$ cat src/rtl/cdc_event_sync.sv
// ============================================================================
// Module   : cdc_event_sync
// Brief    : Multi-channel asynchronous event synchroniser for the clk_200m
//            domain: edge pulse, stretched pulse, sticky flag, event counter.
//            Optional debounce stage enabled by defining CDC_EVT_DEBOUNCE_EN.
// Revision : 1.0 - initial release
// ============================================================================
`default_nettype none

module cdc_event_sync #(
    parameter int NUM_CH      = 4,
    parameter int SYNC_STAGES = 3,
    parameter int STRETCH_LEN = 16,
    parameter int CNT_W       = 16,
    parameter int FILT_LEN    = 4
) (
    input  logic                    clk_200m,
    input  logic                    rstn,
    input  logic [NUM_CH-1:0]       async_in_i,
    input  logic [2*NUM_CH-1:0]     edge_mode_i,
    input  logic [NUM_CH-1:0]       sticky_clr_i,
    input  logic                    cnt_clr_i,
    output logic                    armed_o,
    output logic [NUM_CH-1:0]       level_out_o,
    output logic [NUM_CH-1:0]       evt_pulse_o,
    output logic [NUM_CH-1:0]       evt_stretch_o,
    output logic [NUM_CH-1:0]       evt_sticky_o,
    output logic [NUM_CH*CNT_W-1:0] evt_cnt_o
);

`ifdef CDC_EVT_DEBOUNCE_EN
    localparam bit c_deb_en = 1'b1;
`else
    localparam bit c_deb_en = 1'b0;
`endif

    // Detection stays disabled until the pipeline holds post-reset samples only.
    localparam int c_arm_cyc = SYNC_STAGES + 1 + (c_deb_en ? FILT_LEN : 0);
    localparam int c_aw      = $clog2(c_arm_cyc + 1);

    localparam logic [1:0] c_mode_rise = 2'b00;
    localparam logic [1:0] c_mode_fall = 2'b01;
    localparam logic [1:0] c_mode_both = 2'b10;

    logic [c_aw-1:0] arm_cnt_q, arm_cnt_d;
    logic            armed_q, armed_d;

    always_comb begin
        arm_cnt_d = arm_cnt_q;
        armed_d   = armed_q;
        if (!armed_q) begin
            arm_cnt_d = arm_cnt_q + 1'b1;
            if (arm_cnt_q == c_aw'(c_arm_cyc - 1)) begin
                armed_d = 1'b1;
            end
        end
    end

    always_ff @(posedge clk_200m) begin
        if (!rstn) begin
            arm_cnt_q <= '0;
            armed_q   <= 1'b0;
        end else begin
            arm_cnt_q <= arm_cnt_d;
            armed_q   <= armed_d;
        end
    end

    assign armed_o = armed_q;

    for (genvar i = 0; i < NUM_CH; i++) begin : g_ch
        logic [SYNC_STAGES-1:0] sync_q;
        logic                   sync_lvl;
        logic                   lvl;
        logic                   prev_q;
        logic                   evt_d;
        logic                   pulse_q;
        logic [7:0]             str_q, str_d;
        logic                   sticky_q, sticky_d;
        logic [CNT_W-1:0]       cnt_q, cnt_d;

        always_ff @(posedge clk_200m) begin
            if (!rstn) begin
                sync_q <= '0;
            end else begin
                sync_q <= {sync_q[SYNC_STAGES-2:0], async_in_i[i]};
            end
        end

        assign sync_lvl = sync_q[SYNC_STAGES-1];

`ifdef CDC_EVT_DEBOUNCE_EN
        localparam int c_fw = $clog2(FILT_LEN + 1);
        logic            filt_q, filt_d;
        logic [c_fw-1:0] fcnt_q, fcnt_d;

        // Any sample matching the filtered level restarts the stability count.
        always_comb begin
            filt_d = filt_q;
            fcnt_d = '0;
            if (sync_lvl != filt_q) begin
                if (fcnt_q == c_fw'(FILT_LEN - 1)) begin
                    filt_d = sync_lvl;
                end else begin
                    fcnt_d = fcnt_q + 1'b1;
                end
            end
        end

        always_ff @(posedge clk_200m) begin
            if (!rstn) begin
                filt_q <= 1'b0;
                fcnt_q <= '0;
            end else begin
                filt_q <= filt_d;
                fcnt_q <= fcnt_d;
            end
        end

        assign lvl = filt_q;
`else
        assign lvl = sync_lvl;
`endif

        always_comb begin
            evt_d = 1'b0;
            unique case (edge_mode_i[2*i +: 2])
                c_mode_rise: evt_d = lvl & ~prev_q;
                c_mode_fall: evt_d = ~lvl & prev_q;
                c_mode_both: evt_d = lvl ^ prev_q;
                default:     evt_d = 1'b0;
            endcase
            evt_d = evt_d & armed_q;
        end

        // A new event reloads the window, so overlapping events merge.
        always_comb begin
            str_d = str_q;
            if (evt_d) begin
                str_d = 8'(STRETCH_LEN);
            end else if (str_q != 8'd0) begin
                str_d = str_q - 8'd1;
            end
        end

        assign sticky_d = evt_d | (sticky_q & ~sticky_clr_i[i]);

        always_comb begin
            cnt_d = cnt_q;
            if (evt_d) begin
                if (cnt_clr_i) begin
                    cnt_d = CNT_W'(1);
                end else if (cnt_q != {CNT_W{1'b1}}) begin
                    cnt_d = cnt_q + 1'b1;
                end
            end else if (cnt_clr_i) begin
                cnt_d = '0;
            end
        end

        always_ff @(posedge clk_200m) begin
            if (!rstn) begin
                prev_q   <= 1'b0;
                pulse_q  <= 1'b0;
                str_q    <= 8'd0;
                sticky_q <= 1'b0;
                cnt_q    <= '0;
            end else begin
                prev_q   <= lvl;
                pulse_q  <= evt_d;
                str_q    <= str_d;
                sticky_q <= sticky_d;
                cnt_q    <= cnt_d;
            end
        end

        assign level_out_o[i]               = prev_q;
        assign evt_pulse_o[i]               = pulse_q;
        assign evt_stretch_o[i]             = (str_q != 8'd0);
        assign evt_sticky_o[i]              = sticky_q;
        assign evt_cnt_o[i*CNT_W +: CNT_W]  = cnt_q;
    end

endmodule

`default_nettype wire

$ cat config.mk
export PLATFORM = ihp-sg13g2
export DESIGN_NAME = cdc_event_sync
export DESIGN_NICKNAME = d
export VERILOG_FILES = /design/src/rtl/cdc_event_sync.sv
export SDC_FILE = /design/constraint.sdc
export NUM_CORES = 1
export LEC_CHECK = 0
export ABC_AREA = 1
export ABC_CLOCK_PERIOD_IN_PS = 3910
export BUFFER_PORTS_ARGS = -buffer_cell sg13g2_buf_4
export CORE_MARGIN = 20
export CORE_UTILIZATION = 55
export DETAILED_ROUTE_END_ITERATION = 10
export PLACE_DENSITY = 0.84
export SYNTH_ARGS = -nofsm -noshare
export SYNTH_HDL_FRONTEND = slang
export SYNTH_SLANG_ARGS = --single-unit
$ cat constraint.sdc
create_clock -name clk_200m -period 3.91 [get_ports clk_200m]
set_input_delay 0.1955 -clock clk_200m [delete_from_list [all_inputs] [get_ports clk_200m]]
set_output_delay 0.1955 -clock clk_200m [all_outputs]
set_load 0.005 [all_outputs]
Word-level counts from Yosys, hierarchy flattened. Index checks and enable logic that the tools add are counted.

Output and inout port bits: 81. Word-level logic and storage cells: 144. Register bits: 124.

Muxes and demuxes: 27. Reduce and logical (&&, ||, !) cells: 28. $add $sub $neg: 9. Bitwise logic cells: 37. Eq/ne operators: 13.

Operators by type and width (count): $mux W16 (13); $add A16 B1 Y16 const B (4); $ne A16 B16 Y1 const B (4); $mux W5 (8); $reduce_bool A8 Y1 (4); $sub A8 B1 Y8 const B (4); $reduce_bool A2 Y1 (12); $and A1 B1 Y1 (16); $not A1 Y1 (13); $pmux W1 S3 (4); $eq A2 B1 Y1 const B (4); $eq A2 B2 Y1 const B (4); $logic_not A2 Y1 (4); $reduce_and A2 Y1 (4); $reduce_or A2 Y1 (4); $or A1 B1 Y1 (4); $xor A1 B1 Y1 (4); $add A3 B1 Y3 const B (1); $eq A3 B2 Y1 const B (1); $mux W1 (2).

Depth between registers and ports, before layout. Gate-level depths: netlist of run 1.

Word-level depth: 6. Mapped depth: 17. Mapped depth without buffers: 17.

Least setup slack after synthesis of run 1. OpenSTA, ideal clock, no wires.

Kind: reg2reg. From: reg g_ch[2].cnt_q[1]. To: reg g_ch[2].cnt_q[14]. Period minus slack after synthesis: 1.591 ns. Data required time: 3.786 ns. Arrival: 1.466 ns. Library setup time: 0.124 ns. Path slack: 2.319 ns. Stages on the path, launching flop included: 16. Cell sequence: dfrbpq_1 nand2_2 nor2_2 nand2_2 nor2_2 nand3_1 nor2_2 nand2_2 nor2_2 nand3_1 nor3_2 nand3b_1 nand2_2 buf_8 nand2_1 a21oi_2.

Cells in the longest elaborated chain, start to end: 4. Elaborated cells on any way between the ends: 7. Those cells by class: add/sub: 1; eq/ne: 1; mux: 3; reduce/logical: 2.

RTL lines: start, declared (RTL line 80) `logic [CNT_W-1:0] cnt_q, cnt_d;`; start signal, assigned (RTL line 173) `cnt_q <= cnt_d;`; $add A16 B1 Y16 (RTL line 154) `cnt_d = cnt_q + 1'b1;`; $mux W16 (RTL line 153) `end else if (cnt_q != {CNT_W{1'b1}}) begin`; $mux W16 (RTL line 151) `if (cnt_clr_i) begin`; $mux W16 (RTL line 150) `if (evt_d) begin`.

Several ways; a longest one is shown, not always the timed one. The select of a mux whose other input is x is not followed. A chain may end at the register's enable or synchronous reset.

Worst setup path after layout of run 1.
From: reg g_ch[2].cnt_q[0]. To: reg g_ch[2].cnt_q[5].

The elaborated chain is that of the path after synthesis.

==> impl_metrics.json, run 1 <==
{
  "clock_sink_count": 124,
  "ys_top_cells_by_count": "125 x nand2_1, 124 x dfrbpq_1, 114 x inv_1",
  "count_of_mapped_cells_out_of_synthesis": 750,
  "cts_tree": "built",
  "crit_path_cell_trace": "nand2_2, nor2_2, nand2_2, nor2_2, nand3_1, nor2_2, nand2_2, nor2_2, nand3_1, nor3_2, nand3b_1, nand2_2, buf_1, buf_1, nand2_1, a21oi_1",
  "wire_per_inst_um": 19.7,
  "crit_path_top_delay_cell": "dfrbpq_1",
  "clock_tree.buffer_depth": 3,
  "vias_per_cell": 5.14,
  "dr_total_vias": 5262,
  "initial_utilization": 0.562,
  "worst_hold_slack_ps": 46.8,
  "timing.rr.start": "g_ch[2].cnt_q[0]$_SDFFE_PN0P_",
  "die_height_um": 183,
  "leakagePower_nw": 406,
  "cts_made_buffers": 49,
  "wire_length_reported_by_the_detailed_router_mm": 20.1,
  "die-area_um2": 33400,
  "critPathRequiredTime_ps": 4140,
  "post-synth-top-area-cell": "dfrbpq_1",
  "max_slew_margin": 0.856,
  "path_class": "reg2reg",
  "route.metal4.wl_um": 340,
  "post_cts.resized_instances": 0,
  "timing.hold.worst_endpoint": "g_ch[3].sticky_q$_SDFF_PN0_",
  "tap-cell-count": 0,
  "io_pins": 100,
  "drv_fanout": 1,
  "netlist_area_um2": 11200,
  "core.rowCount": 37,
  "port_buffers": 99,
  "p_per_area_nw_per_um2": 265,
  "track_usage": 0.0838,
  "route.detailed.drc": 0,
  "antenna_found_initial": 0,
  "critPathArrivalTime_ps": 2290,
  "max_ir_drop_vdd_v": 0.00445,
  "period_share": 0.527,
  "diodes": 0,
  "grt_first_pass_wirelength_mm": 33.0,
  "clk_transition_reported_paths_ps": 20,
  "reg2reg_slack_ps": 1850,
  "place_congestion": 0.514,
  "dp_worst_setup_slack_ps": 1870,
  "failed_checks": "max-fanout violations",
  "dp_hpwl_mm": 15.1,
  "outcome": "finished with violations",
  "yosys-top-cells-area": "dfrbpq_1 54%, nand2_1 8.1%, nand3_1 7.8%, a21oi_1 7.0%, inv_1 5.5%",
  "report.final.hold_viol_count": 0,
  "synth_area_per_cell_um2": 15.0,
  "yosys_warnings": 1,
  "die_x_um": 183,
  "synth.distinct_cells": 25,
  "drv.max_cap_violation_count": 0,
  "globalRouteOverflowTotal": 0,
  "synth-seq-cells": 124,
  "r2r_end": "g_ch[2].cnt_q[5]$_SDFFE_PN0P_",
  "syn2layout_area_growth_pct": 34.1,
  "setup.worst_path.end_class": "flop",
  "hp-class": "in2reg",
  "delay_of_the_slowest_cell_on_the_worst_path_ps": 220,
  "max_freq_ghz": 0.486,
  "drt_pre_antenna_iters": 4,
  "finClkSkew_ps": 8.26,
  "timing_max_transition_violations_final": 0,
  "tightestPinTransition_ps": 360,
  "clkLatencyLatePin_ps": 360,
  "worst_r2r_path_depth": 16,
  "hold_depth": 3,
  "grt_setup_unrepaired": "false",
  "final_layout_size_suffix_gt1_frac": 0.173,
  "detailedRoute.firstIterationViolations": 220,
  "placedInstanceArea_um2": 13400,
  "top_ff_cell_synth": "dfrbpq_1",
  "setup-violations-final": 0,
  "crit_path_start_kind": "flop",
  "deepest_level_of_the_cts_h_tree": 5,
  "post-synth-top-count-cell": "nand2_1",
  "grt_max_degree": 17,
  "final.setup.worst_slack_ps": 1850,
  "hold_sp": "sticky_clr_i[3]",
  "route.layer.metal2.wl_mm": 11.7,
  "first_global_vias": 5291,
  "routed-wl-metal3_mm": 8.11,
  "summed_negative_setup_slack_over_all_endpoints_ps": 0,
  "post-route-cell-area_um2": 15000,
  "final_net_count": 1040,
  "clock_root_buffer": "buf_8",
  "route.antenna.remaining_nets": 0,
  "synth-seq-area-share": 0.542,
  "fp.coreArea_um2": 19900,
  "period_minus_slack_ps": 2060,
  "critical_path_peak_fanout": 8,
  "synth.top_cell.area_share": 0.542
}
state kept, by name (all words and copies together) (netlist names):
name	count
g_ch.cnt_q	64
g_ch.pulse_q	4
g_ch.prev_q	4
g_ch.str_q	32
g_ch.sync_q	12
g_ch.sticky_q	4
arm_cnt_q	3
armed_o	1
layer usage:
layer | GRT usage | part of all wire
Metal5 | 0 | 0
Metal4 | 0 | 0.017
Metal3 | 0.120 | 0.40
Metal2 | 0.229 | 0.58
logic make-up (layout without fill, tap and decap cells):
| kind of cell | Yosys count | in the layout | synth area share |
|---|---|---|---|
| DFF | 124 | 124 | 0.542 |
| buffers and inverters | 150 | 300 | 0.0837 |
| and+or+nand+nor | 362 | 362 | 0.274 |
| AOI/OAI and AO/OA | 104 | 104 | 0.0880 |
| xor gates and xnor gates | 9 | 9 | 0.0117 |
| other | 1 | 124 | 0.000647 |
report_power, final:
group	switching [W]	internal, W	total (W)
sequential	0.0000401	0.00187	0.00191
combinational	0.000224	0.000151	0.000375
clock	0.000478	0.00121	0.00169
total	0.000741	0.00324	0.00398
worst max-delay path: cells and delay by family (launching register included):
| kind | cells | cell delay (ps) |
|---|---|---|
| compound gates | 1 | 80 |
| simple gates | 13 | 1280 |
| buf+inv | 2 | 340 |
| flops | 1 | 220 |
layout by cell type (no fill, tap or decap):
master         synthesis  layout
nand3_1               97      97
nor3_1                15      15
nand2_1              125     125
inv_1                114     118
nand3b_1               3       3
nor3_2                 7       7
nor2_1                51      51
a21o_1                 3       3
buf_16                 0      16
dlygate4sd3_1          0       4
nor2_2                 8       8
buf_4                  1      99
or3_1                  1       1
nor2b_1                2       2
nand2_2               13      13
tiehi                  1     124
buf_1                 32      30
nand4_1                4       4
xor2_1                 5       5
buf_8                  3      33
o21ai_1                8       8
a221oi_1               5       5
xnor2_1                4       4
a21oi_2                1       1
a21oi_1               87      87
nand2b_1              36      36
dfrbpq_1             124     124
cell type report:
type	instances	area, um2
clock inverter	4	21.8
timing repair buffer	133	1720
inverter	114	621
sequential	124	6070
fill	922	4900
clock buffer	49	1500
multi-input combinational	475	4190
tie	124	900
stage by stage:
| step | instances | total power, W | util |
|---|---|---|---|
| after global routing | 1023 | 0.00412 | 0.754 |
| after CTS | 1023 | 0.00399 | 0.754 |
| final | 1023 | 0.00398 | 0.754 |
| after floorplan | 873 | 0.00218 | - |
| after global placement | 966 | 0.00227 | 0.674 |
| after detailed placement | 966 | 0.00229 | 0.674 |
worst max path at each step:
| stage | slack, ps | to | from | cells after the start |
|---|---|---|---|---|
| 2_1_floorplan | 2320 | g_ch[2].cnt_q[14]$_SDFFE_PN0P_ | g_ch[2].cnt_q[1]$_SDFFE_PN0P_ | 15 |
| 3_5_place_dp | 1870 | g_ch[2].cnt_q[5]$_SDFFE_PN0P_ | g_ch[2].cnt_q[1]$_SDFFE_PN0P_ | 16 |
| 4_1_cts | 1850 | g_ch[2].cnt_q[5]$_SDFFE_PN0P_ | g_ch[2].cnt_q[1]$_SDFFE_PN0P_ | 16 |
| 5_1_grt | 1580 | g_ch[2].cnt_q[4]$_SDFFE_PN0P_ | g_ch[2].cnt_q[1]$_SDFFE_PN0P_ | 16 |
| 3_3_place_gp | 1970 | g_ch[2].cnt_q[4]$_SDFFE_PN0P_ | g_ch[2].cnt_q[0]$_SDFFE_PN0P_ | 16 |
| 6_report | 1850 | g_ch[2].cnt_q[5]$_SDFFE_PN0P_ | g_ch[2].cnt_q[0]$_SDFFE_PN0P_ | 16 |
timing repair:
action,4_1_cts,5_1_grt
hold endpoints to repair,4,0
hold buffers,4,0
endpoints found under the setup margin,0,0
setup buffers,0,0
Power figures use the tool's default switching activity.
==> run 2: changes to the inputs <==
==> config.mk (replaced) <==
export PLATFORM = ihp-sg13g2
export DESIGN_NAME = cdc_event_sync
export DESIGN_NICKNAME = d
export VERILOG_FILES = /design/src/rtl/cdc_event_sync.sv
export SDC_FILE = /design/constraint.sdc
export NUM_CORES = 1
export LEC_CHECK = 0
export ABC_AREA = 0
export ABC_CLOCK_PERIOD_IN_PS = 1800
export BUFFER_PORTS_ARGS = -buffer_cell sg13g2_buf_4
export CORE_MARGIN = 20
export CORE_UTILIZATION = 52
export DETAILED_ROUTE_END_ITERATION = 10
export PLACE_DENSITY = 0.83
export SYNTH_ARGS = -nofsm -noshare
export SYNTH_HDL_FRONTEND = slang
export SYNTH_SLANG_ARGS = --single-unit
==> constraint.sdc (replaced) <==
create_clock -name clk_200m -period 1.8 [get_ports clk_200m]
set_input_delay 0.09 -clock clk_200m [delete_from_list [all_inputs] [get_ports clk_200m]]
set_output_delay 0.09 -clock clk_200m [all_outputs]
set_load 0.005 [all_outputs]
==> run 2 against run 1 <==
Effect of this change:
- the flow still finishes with violations (max-fanout violations)
- worst setup slack got worse by 1500 ps
- cell area increased by 1.6%
- critical path type unchanged
- via count about the same
==> impl_metrics.json, run 2 <==
{
  "critPathRequiredTime_ps": 2040,
  "yosys-top-cells-area": "dfrbpq_1 53%, a21oi_1 4.7%, nor2_1 3.4%, and2_1 3.2%, nand2_1 2.8%",
  "hp-class": "in2reg",
  "reg_top3": "g_ch.cnt_q x64, g_ch.str_q x32, g_ch.sync_q x12",
  "antenna_found_initial": 0,
  "die_height_um": 189,
  "post-synth-top-count-cell": "dfrbpq_1",
  "period_share": 0.816,
  "max_slew_margin": 0.797,
  "timing_max_transition_violations_final": 0,
  "syn2layout_area_growth_pct": 33.0,
  "clock_root_buffer": "buf_8",
  "finClkSkew_ps": 5.13,
  "path_class": "reg2reg",
  "failed_checks": "max-fanout violations",
  "setup-violations-final": 0,
  "place_congestion": 0.524,
  "crit_path_start_kind": "flop",
  "leakagePower_nw": 484,
  "clock_sink_count": 124,
  "top_ff_cell_synth": "dfrbpq_1",
  "fp.coreArea_um2": 21300,
  "fin_total_pwr_w": 0.00886,
  "drv.max_cap_violation_count": 0,
  "grt_setup_unrepaired": "false",
  "critPathArrivalTime_ps": 1700,
  "crit_path_top_delay_cell": "a221oi_1",
  "first_global_vias": 5291,
  "final_cell_mix": "124 x dfrbpq_1, 124 x tiehi, 99 x buf_4",
  "diodes": 0,
  "wire_per_inst_um": 22.9,
  "outcome": "finished with violations",
  "clkLatencyLatePin_ps": 360,
  "crit_path_cell_trace": "nor2b_1, nand3b_1, a221oi_1, buf_8, nand3_1, a21oi_1",
  "synth-seq-cells": 124,
  "crit_buf_inv": 1,
  "setup.worst_path.end_class": "flop",
  "drv_fanout": 1,
  "postCtsSetupBuffers": 0,
  "cts_tree": "built",
  "ys_top_cells_by_count": "124 x dfrbpq_1, 59 x a21oi_1, 54 x nor2_1",
  "clock_tree.buffer_depth": 3,
  "worst_hold_slack_ps": 94.4,
  "summed_negative_setup_slack_over_all_endpoints_ps": 0,
  "period_minus_slack_ps": 1470,
  "clk_transition_reported_paths_ps": 20,
  "wire_length_reported_by_the_detailed_router_mm": 21.8,
  "top_signal_layer_used": "Metal5",
  "count_of_mapped_cells_out_of_synthesis": 685,
  "max_ir_drop_vdd_v": 0.00462,
  "initial_utilization": 0.539,
  "max_freq_ghz": 0.681,
  "synth.distinct_cells": 37,
  "delay_of_the_slowest_cell_on_the_worst_path_ps": 480,
  "post_cts.resized_instances": 0,
  "die-area_um2": 35600,
  "critical_path_peak_fanout": 8,
  "tightestPinTransition_ps": 510,
  "final_layout_size_suffix_gt1_frac": 0.173,
  "vias_per_cell": 5.54,
  "critPathTopFamily": "compound AO/OA/AOI/OAI gates",
  "final_net_count": 967,
  "routed-wl-metal3_mm": 8.83,
  "synth.top_cell.area_share": 0.529,
  "port_buffers": 99,
  "yosys_warnings": 1,
  "netlist_area_um2": 11500,
  "die_x_um": 189,
  "route.metal4.wl_um": 745,
  "dp_hpwl_mm": 16.3,
  "dr_total_vias": 5265,
  "route.antenna.remaining_nets": 0,
  "report.final.hold_viol_count": 0,
  "cts_made_buffers": 49,
  "largest_register": "g_ch.cnt_q",
  "detailedRoute.firstIterationViolations": 244,
  "track_usage": 0.0828,
  "deepest_level_of_the_cts_h_tree": 5,
  "post-synth-top-area-cell": "dfrbpq_1",
  "grt_max_degree": 17,
  "tap-cell-count": 0,
  "grt_first_pass_wirelength_mm": 34.5,
  "io_pins": 100,
  "globalRouteOverflowTotal": 0,
  "core.rowCount": 38,
  "route.detailed.drc": 0,
  "drt_pre_antenna_iters": 5,
  "synth_area_per_cell_um2": 16.8,
  "largest_register_ff_count": 64,
  "p_per_area_nw_per_um2": 580,
  "synth-seq-area-share": 0.529,
  "route.layer.metal2.wl_mm": 12.2
}
[run 2: cell count changes after synthesis, moves of 23 or more]
cell,delta
and2_1,+41
nand2_1,-80
a21oi_1,-28
nand2b_1,-23
nand3_1,-64
inv_1,-74
[run 2: cell type report]
type	count	area (um2)
inverters	41	229
repair buffers	141	1850
multi-input cells	467	4700
flip-flops and latches	124	6070
tie cells	124	900
fillers	981	6030
clock buffers	49	1500
clock inverters	4	21.8
[run 2: worst paths after layout]
check	startpoint	to	cells after the start	slack, ps
worst max-delay path	g_ch[2].prev_q$_SDFF_PN0_	g_ch[2].cnt_q[4]$_SDFFE_PN0P_	6	330
worst min-delay path	edge_mode_i[6]	g_ch[3].cnt_q[6]$_SDFFE_PN0P_	5	90
worst max register to register	g_ch[2].prev_q$_SDFF_PN0_	g_ch[2].cnt_q[4]$_SDFFE_PN0P_	6	330
worst min register to register	g_ch[1].sync_q[1]$_SDFF_PN0_	g_ch[1].sync_q[2]$_SDFF_PN0_	1	260
[run 2: logic make-up (layout without fill, tap and decap cells)]
group           Yosys count  count (layout)  share of synthesized area
mux                       3               3                    0.00474
buf+inv                  93             235                     0.0615
flops                   124             124                      0.529
simple gates            323             323                      0.268
other cells               1             124                   0.000632
xor+xnor                 26              26                     0.0329
compound gates          115             115                      0.104
[run 2: metrics by stage]
step                cells  utilization  cell area [um2]  setup slack [ps]
finish                950        0.717            15300               331
global route          950        0.717            15300               189
CTS                   950        0.717            15300               341
detailed placement    887        0.638            13600               334
global placement      887        0.638            13600               378
floorplan             808            -            12400               605
[run 2: worst reg2reg max path, stage delays in order (launching register included)]
cell and delay, ps:
dfrbpq_1 190, nor2b_1 130, nand3b_1 160, a221oi_1 480, buf_8 200, nand3_1 100
a21oi_1 90
[run 2: what timing repair did]
action,CTS,global route
endpoints found under the setup margin,0,0
hold endpoints to repair,19,0
hold buffers,10,0
[run 2: layer usage]
layer   GRT usage  vias up
Metal3      0.120      113
Metal2      0.223     2277
Metal1          -     2873
Metal4          0        2
Metal5          0        -
[run 2: report_power, final]
part | internal [W] | switching [W]
clock | 0.00263 | 0.00103
combinational | 0.000480 | 0.000495
sequential | 0.00410 | 0.000132
total | 0.00721 | 0.00165
==> run 3: changes to the inputs <==
--- a/config.mk
+++ b/config.mk
@@ -6,7 +6,7 @@
 export NUM_CORES = 1
 export LEC_CHECK = 0
 export ABC_AREA = 0
-export ABC_CLOCK_PERIOD_IN_PS = 1800
+export ABC_CLOCK_PERIOD_IN_PS = 1340
 export BUFFER_PORTS_ARGS = -buffer_cell sg13g2_buf_4
 export CORE_MARGIN = 20
 export CORE_UTILIZATION = 52
==> constraint.sdc (replaced) <==
create_clock -name clk_200m -period 1.34 [get_ports clk_200m]
set_input_delay 0.067 -clock clk_200m [delete_from_list [all_inputs] [get_ports clk_200m]]
set_output_delay 0.067 -clock clk_200m [all_outputs]
set_load 0.005 [all_outputs]
==> run 3 against run 2 <==
Effect of this change:
- the flow still finishes with violations (max-fanout violations)
- cell area up 2.3%
- clock power increased by 35%
- combinational power rose by 45%
- critical path depth is 1 higher
- utilization rose by 1.7 points
- register-to-register slack worse by 250 ps
- worst setup slack got worse by 250 ps
- first-iteration DRC count is 43% higher
- die area unchanged
- count of clock-buffer cells in the layout stayed put
- largest cell class unchanged
==> impl_metrics.json, run 3 (synthesis results as in run 2) <==
{
  "final_net_count": 1011,
  "dp_worst_setup_slack_ps": 52.5,
  "fp.coreArea_um2": 21300,
  "vias_per_cell": 5.48,
  "period_minus_slack_ps": 1260,
  "reg_top3": "g_ch.cnt_q x64, g_ch.str_q x32, g_ch.sync_q x12",
  "failed_checks": "max-fanout violations",
  "crit_path_start_kind": "flop",
  "metal3_usage": 0.131,
  "core.rowCount": 38,
  "report.final.hold_viol_count": 0,
  "fin_total_pwr_w": 0.0120,
  "finClkSkew_ps": 3.42,
  "cts_tree": "built",
  "largest_register_ff_count": 64,
  "clock_tree.buffer_depth": 3,
  "reg2reg_slack_ps": 80,
  "die_height_um": 189,
  "final_layout_size_suffix_gt1_frac": 0.180,
  "final_cell_mix": "124 x dfrbpq_1, 124 x tiehi, 100 x buf_4",
  "use_metal2": 0.226,
  "io_pins": 100,
  "place_congestion": 0.529,
  "die-area_um2": 35600,
  "initial_utilization": 0.539,
  "critical_path_peak_fanout": 5,
  "global_route.usage.metal4": 0,
  "outcome": "finished with violations",
  "hp-class": "in2reg",
  "wire_length_reported_by_the_detailed_router_mm": 22.8,
  "dp_hpwl_mm": 16.6,
  "placedCellCount": 923,
  "crit_buf_inv": 2,
  "track_usage": 0.0865,
  "globalRouteOverflowTotal": 0,
  "critPathRequiredTime_ps": 1560,
  "port_buffers": 99,
  "max_ir_drop_vdd_v": 0.00970,
  "tap-cell-count": 0,
  "critPathTopFamily": "simple AND/OR/NAND/NOR gates",
  "globalRoute.busiestLayer": "Metal2",
  "clock_sink_count": 124,
  "die_x_um": 189,
  "grt_first_pass_wirelength_mm": 36.5,
  "max_slew_margin": 0.857,
  "syn2layout_area_growth_pct": 36.1,
  "clk_transition_reported_paths_ps": 20,
  "period_share": 0.937,
  "route.antenna.remaining_nets": 0,
  "cts_made_buffers": 49,
  "drv_fanout": 1,
  "clkLatencyLatePin_ps": 360,
  "crit_path_top_delay_cell": "dfrbpq_1",
  "p_per_area_nw_per_um2": 770,
  "diodes": 0,
  "delay_of_the_slowest_cell_on_the_worst_path_ps": 200,
  "final.setup.worst_slack_ps": 84.4,
  "drv.max_cap_violation_count": 0,
  "deepest_level_of_the_cts_h_tree": 5,
  "dr_total_vias": 5445,
  "setup-violations-final": 0,
  "crit_path_cell_trace": "nand4_1, buf_2, nor4_2, buf_1, and2_1, nand3_1, a221oi_1",
  "grt_max_degree": 17,
  "route.detailed.drc": 0,
  "detailedRoute.firstIterationViolations": 348,
  "max_freq_ghz": 0.796,
  "leakagePower_nw": 471,
  "path_class": "reg2reg",
  "first_global_vias": 5670,
  "critPathArrivalTime_ps": 1480,
  "timing_max_transition_violations_final": 0,
  "wire_per_inst_um": 22.9,
  "largest_register": "g_ch.cnt_q",
  "drt_pre_antenna_iters": 4,
  "tightestPinTransition_ps": 359,
  "clock_root_buffer": "buf_8",
  "setup.worst_path.end_class": "flop",
  "stdcell_count": 994,
  "antenna_found_initial": 0
}
==> run 3: layout make-up <==
class,count,area (um2)
Timing Repair Buffer,185,2180
Inverter,41,230
Clock inverter,4,21.8
Clock buffer,49,1500
Sequential cell,124,6070
Fill cell,928,5670
Tie cell,124,900
Multi-Input combinational cell,467,4720
==> run 3: per-stage QoR <==
step / area, um2 / hold slack (ps) / setup TNS [ps] / utilization
after floorplan: 12400 / 158 / 0 / -
after global placement: 13800 / 222 / 0 / 0.650
after detailed placement: 13800 / 224 / 0 / 0.650
after CTS: 15500 / 64.1 / 0 / 0.730
after global routing: 15600 / 99.7 / -116 / 0.734
final: 15600 / 67.1 / 0 / 0.734
==> run 3: metal layers <==
metal   share of wire  routed length [um]
Metal5        0.00048                  11
Metal4          0.025                 574
Metal3           0.41                9270
Metal2           0.57               12900
==> run 3: worst paths after layout <==
path / depth (start not counted) / end / start
hold reg to reg: 1 / g_ch[1].sync_q[2]$_SDFF_PN0_ / g_ch[1].sync_q[1]$_SDFF_PN0_
hold / removal: 5 / g_ch[3].cnt_q[5]$_SDFFE_PN0P_ / edge_mode_i[6]
setup / recovery: 7 / g_ch[2].cnt_q[14]$_SDFFE_PN0P_ / g_ch[2].cnt_q[3]$_SDFFE_PN0P_
setup reg to reg: 7 / g_ch[2].cnt_q[14]$_SDFFE_PN0P_ / g_ch[2].cnt_q[3]$_SDFFE_PN0P_
==> run 3: what timing repair did <==
| item | CTS | global route |
|---|---|---|
| pin swaps | 1 | 5 |
| endpoints found under the hold margin | 21 | 0 |
| hold buffers | 10 | 0 |
| setup buffers | 1 | 7 |
| endpoints found under the setup margin | 1 | 27 |
| gates resized for setup | 1 | 7 |
==> run 3: where the power goes <==
group | internal, W | switching (W)
Clock | 0.00354 | 0.00139
Combinational | 0.000684 | 0.000728
Sequential | 0.00550 | 0.000194
==> run 3: worst min-delay path, cell delays in order <==
cell and delay (ps):
buf_4 70, nand4_1 60, a221oi_1 90, xnor2_1 70, nor3_1 30
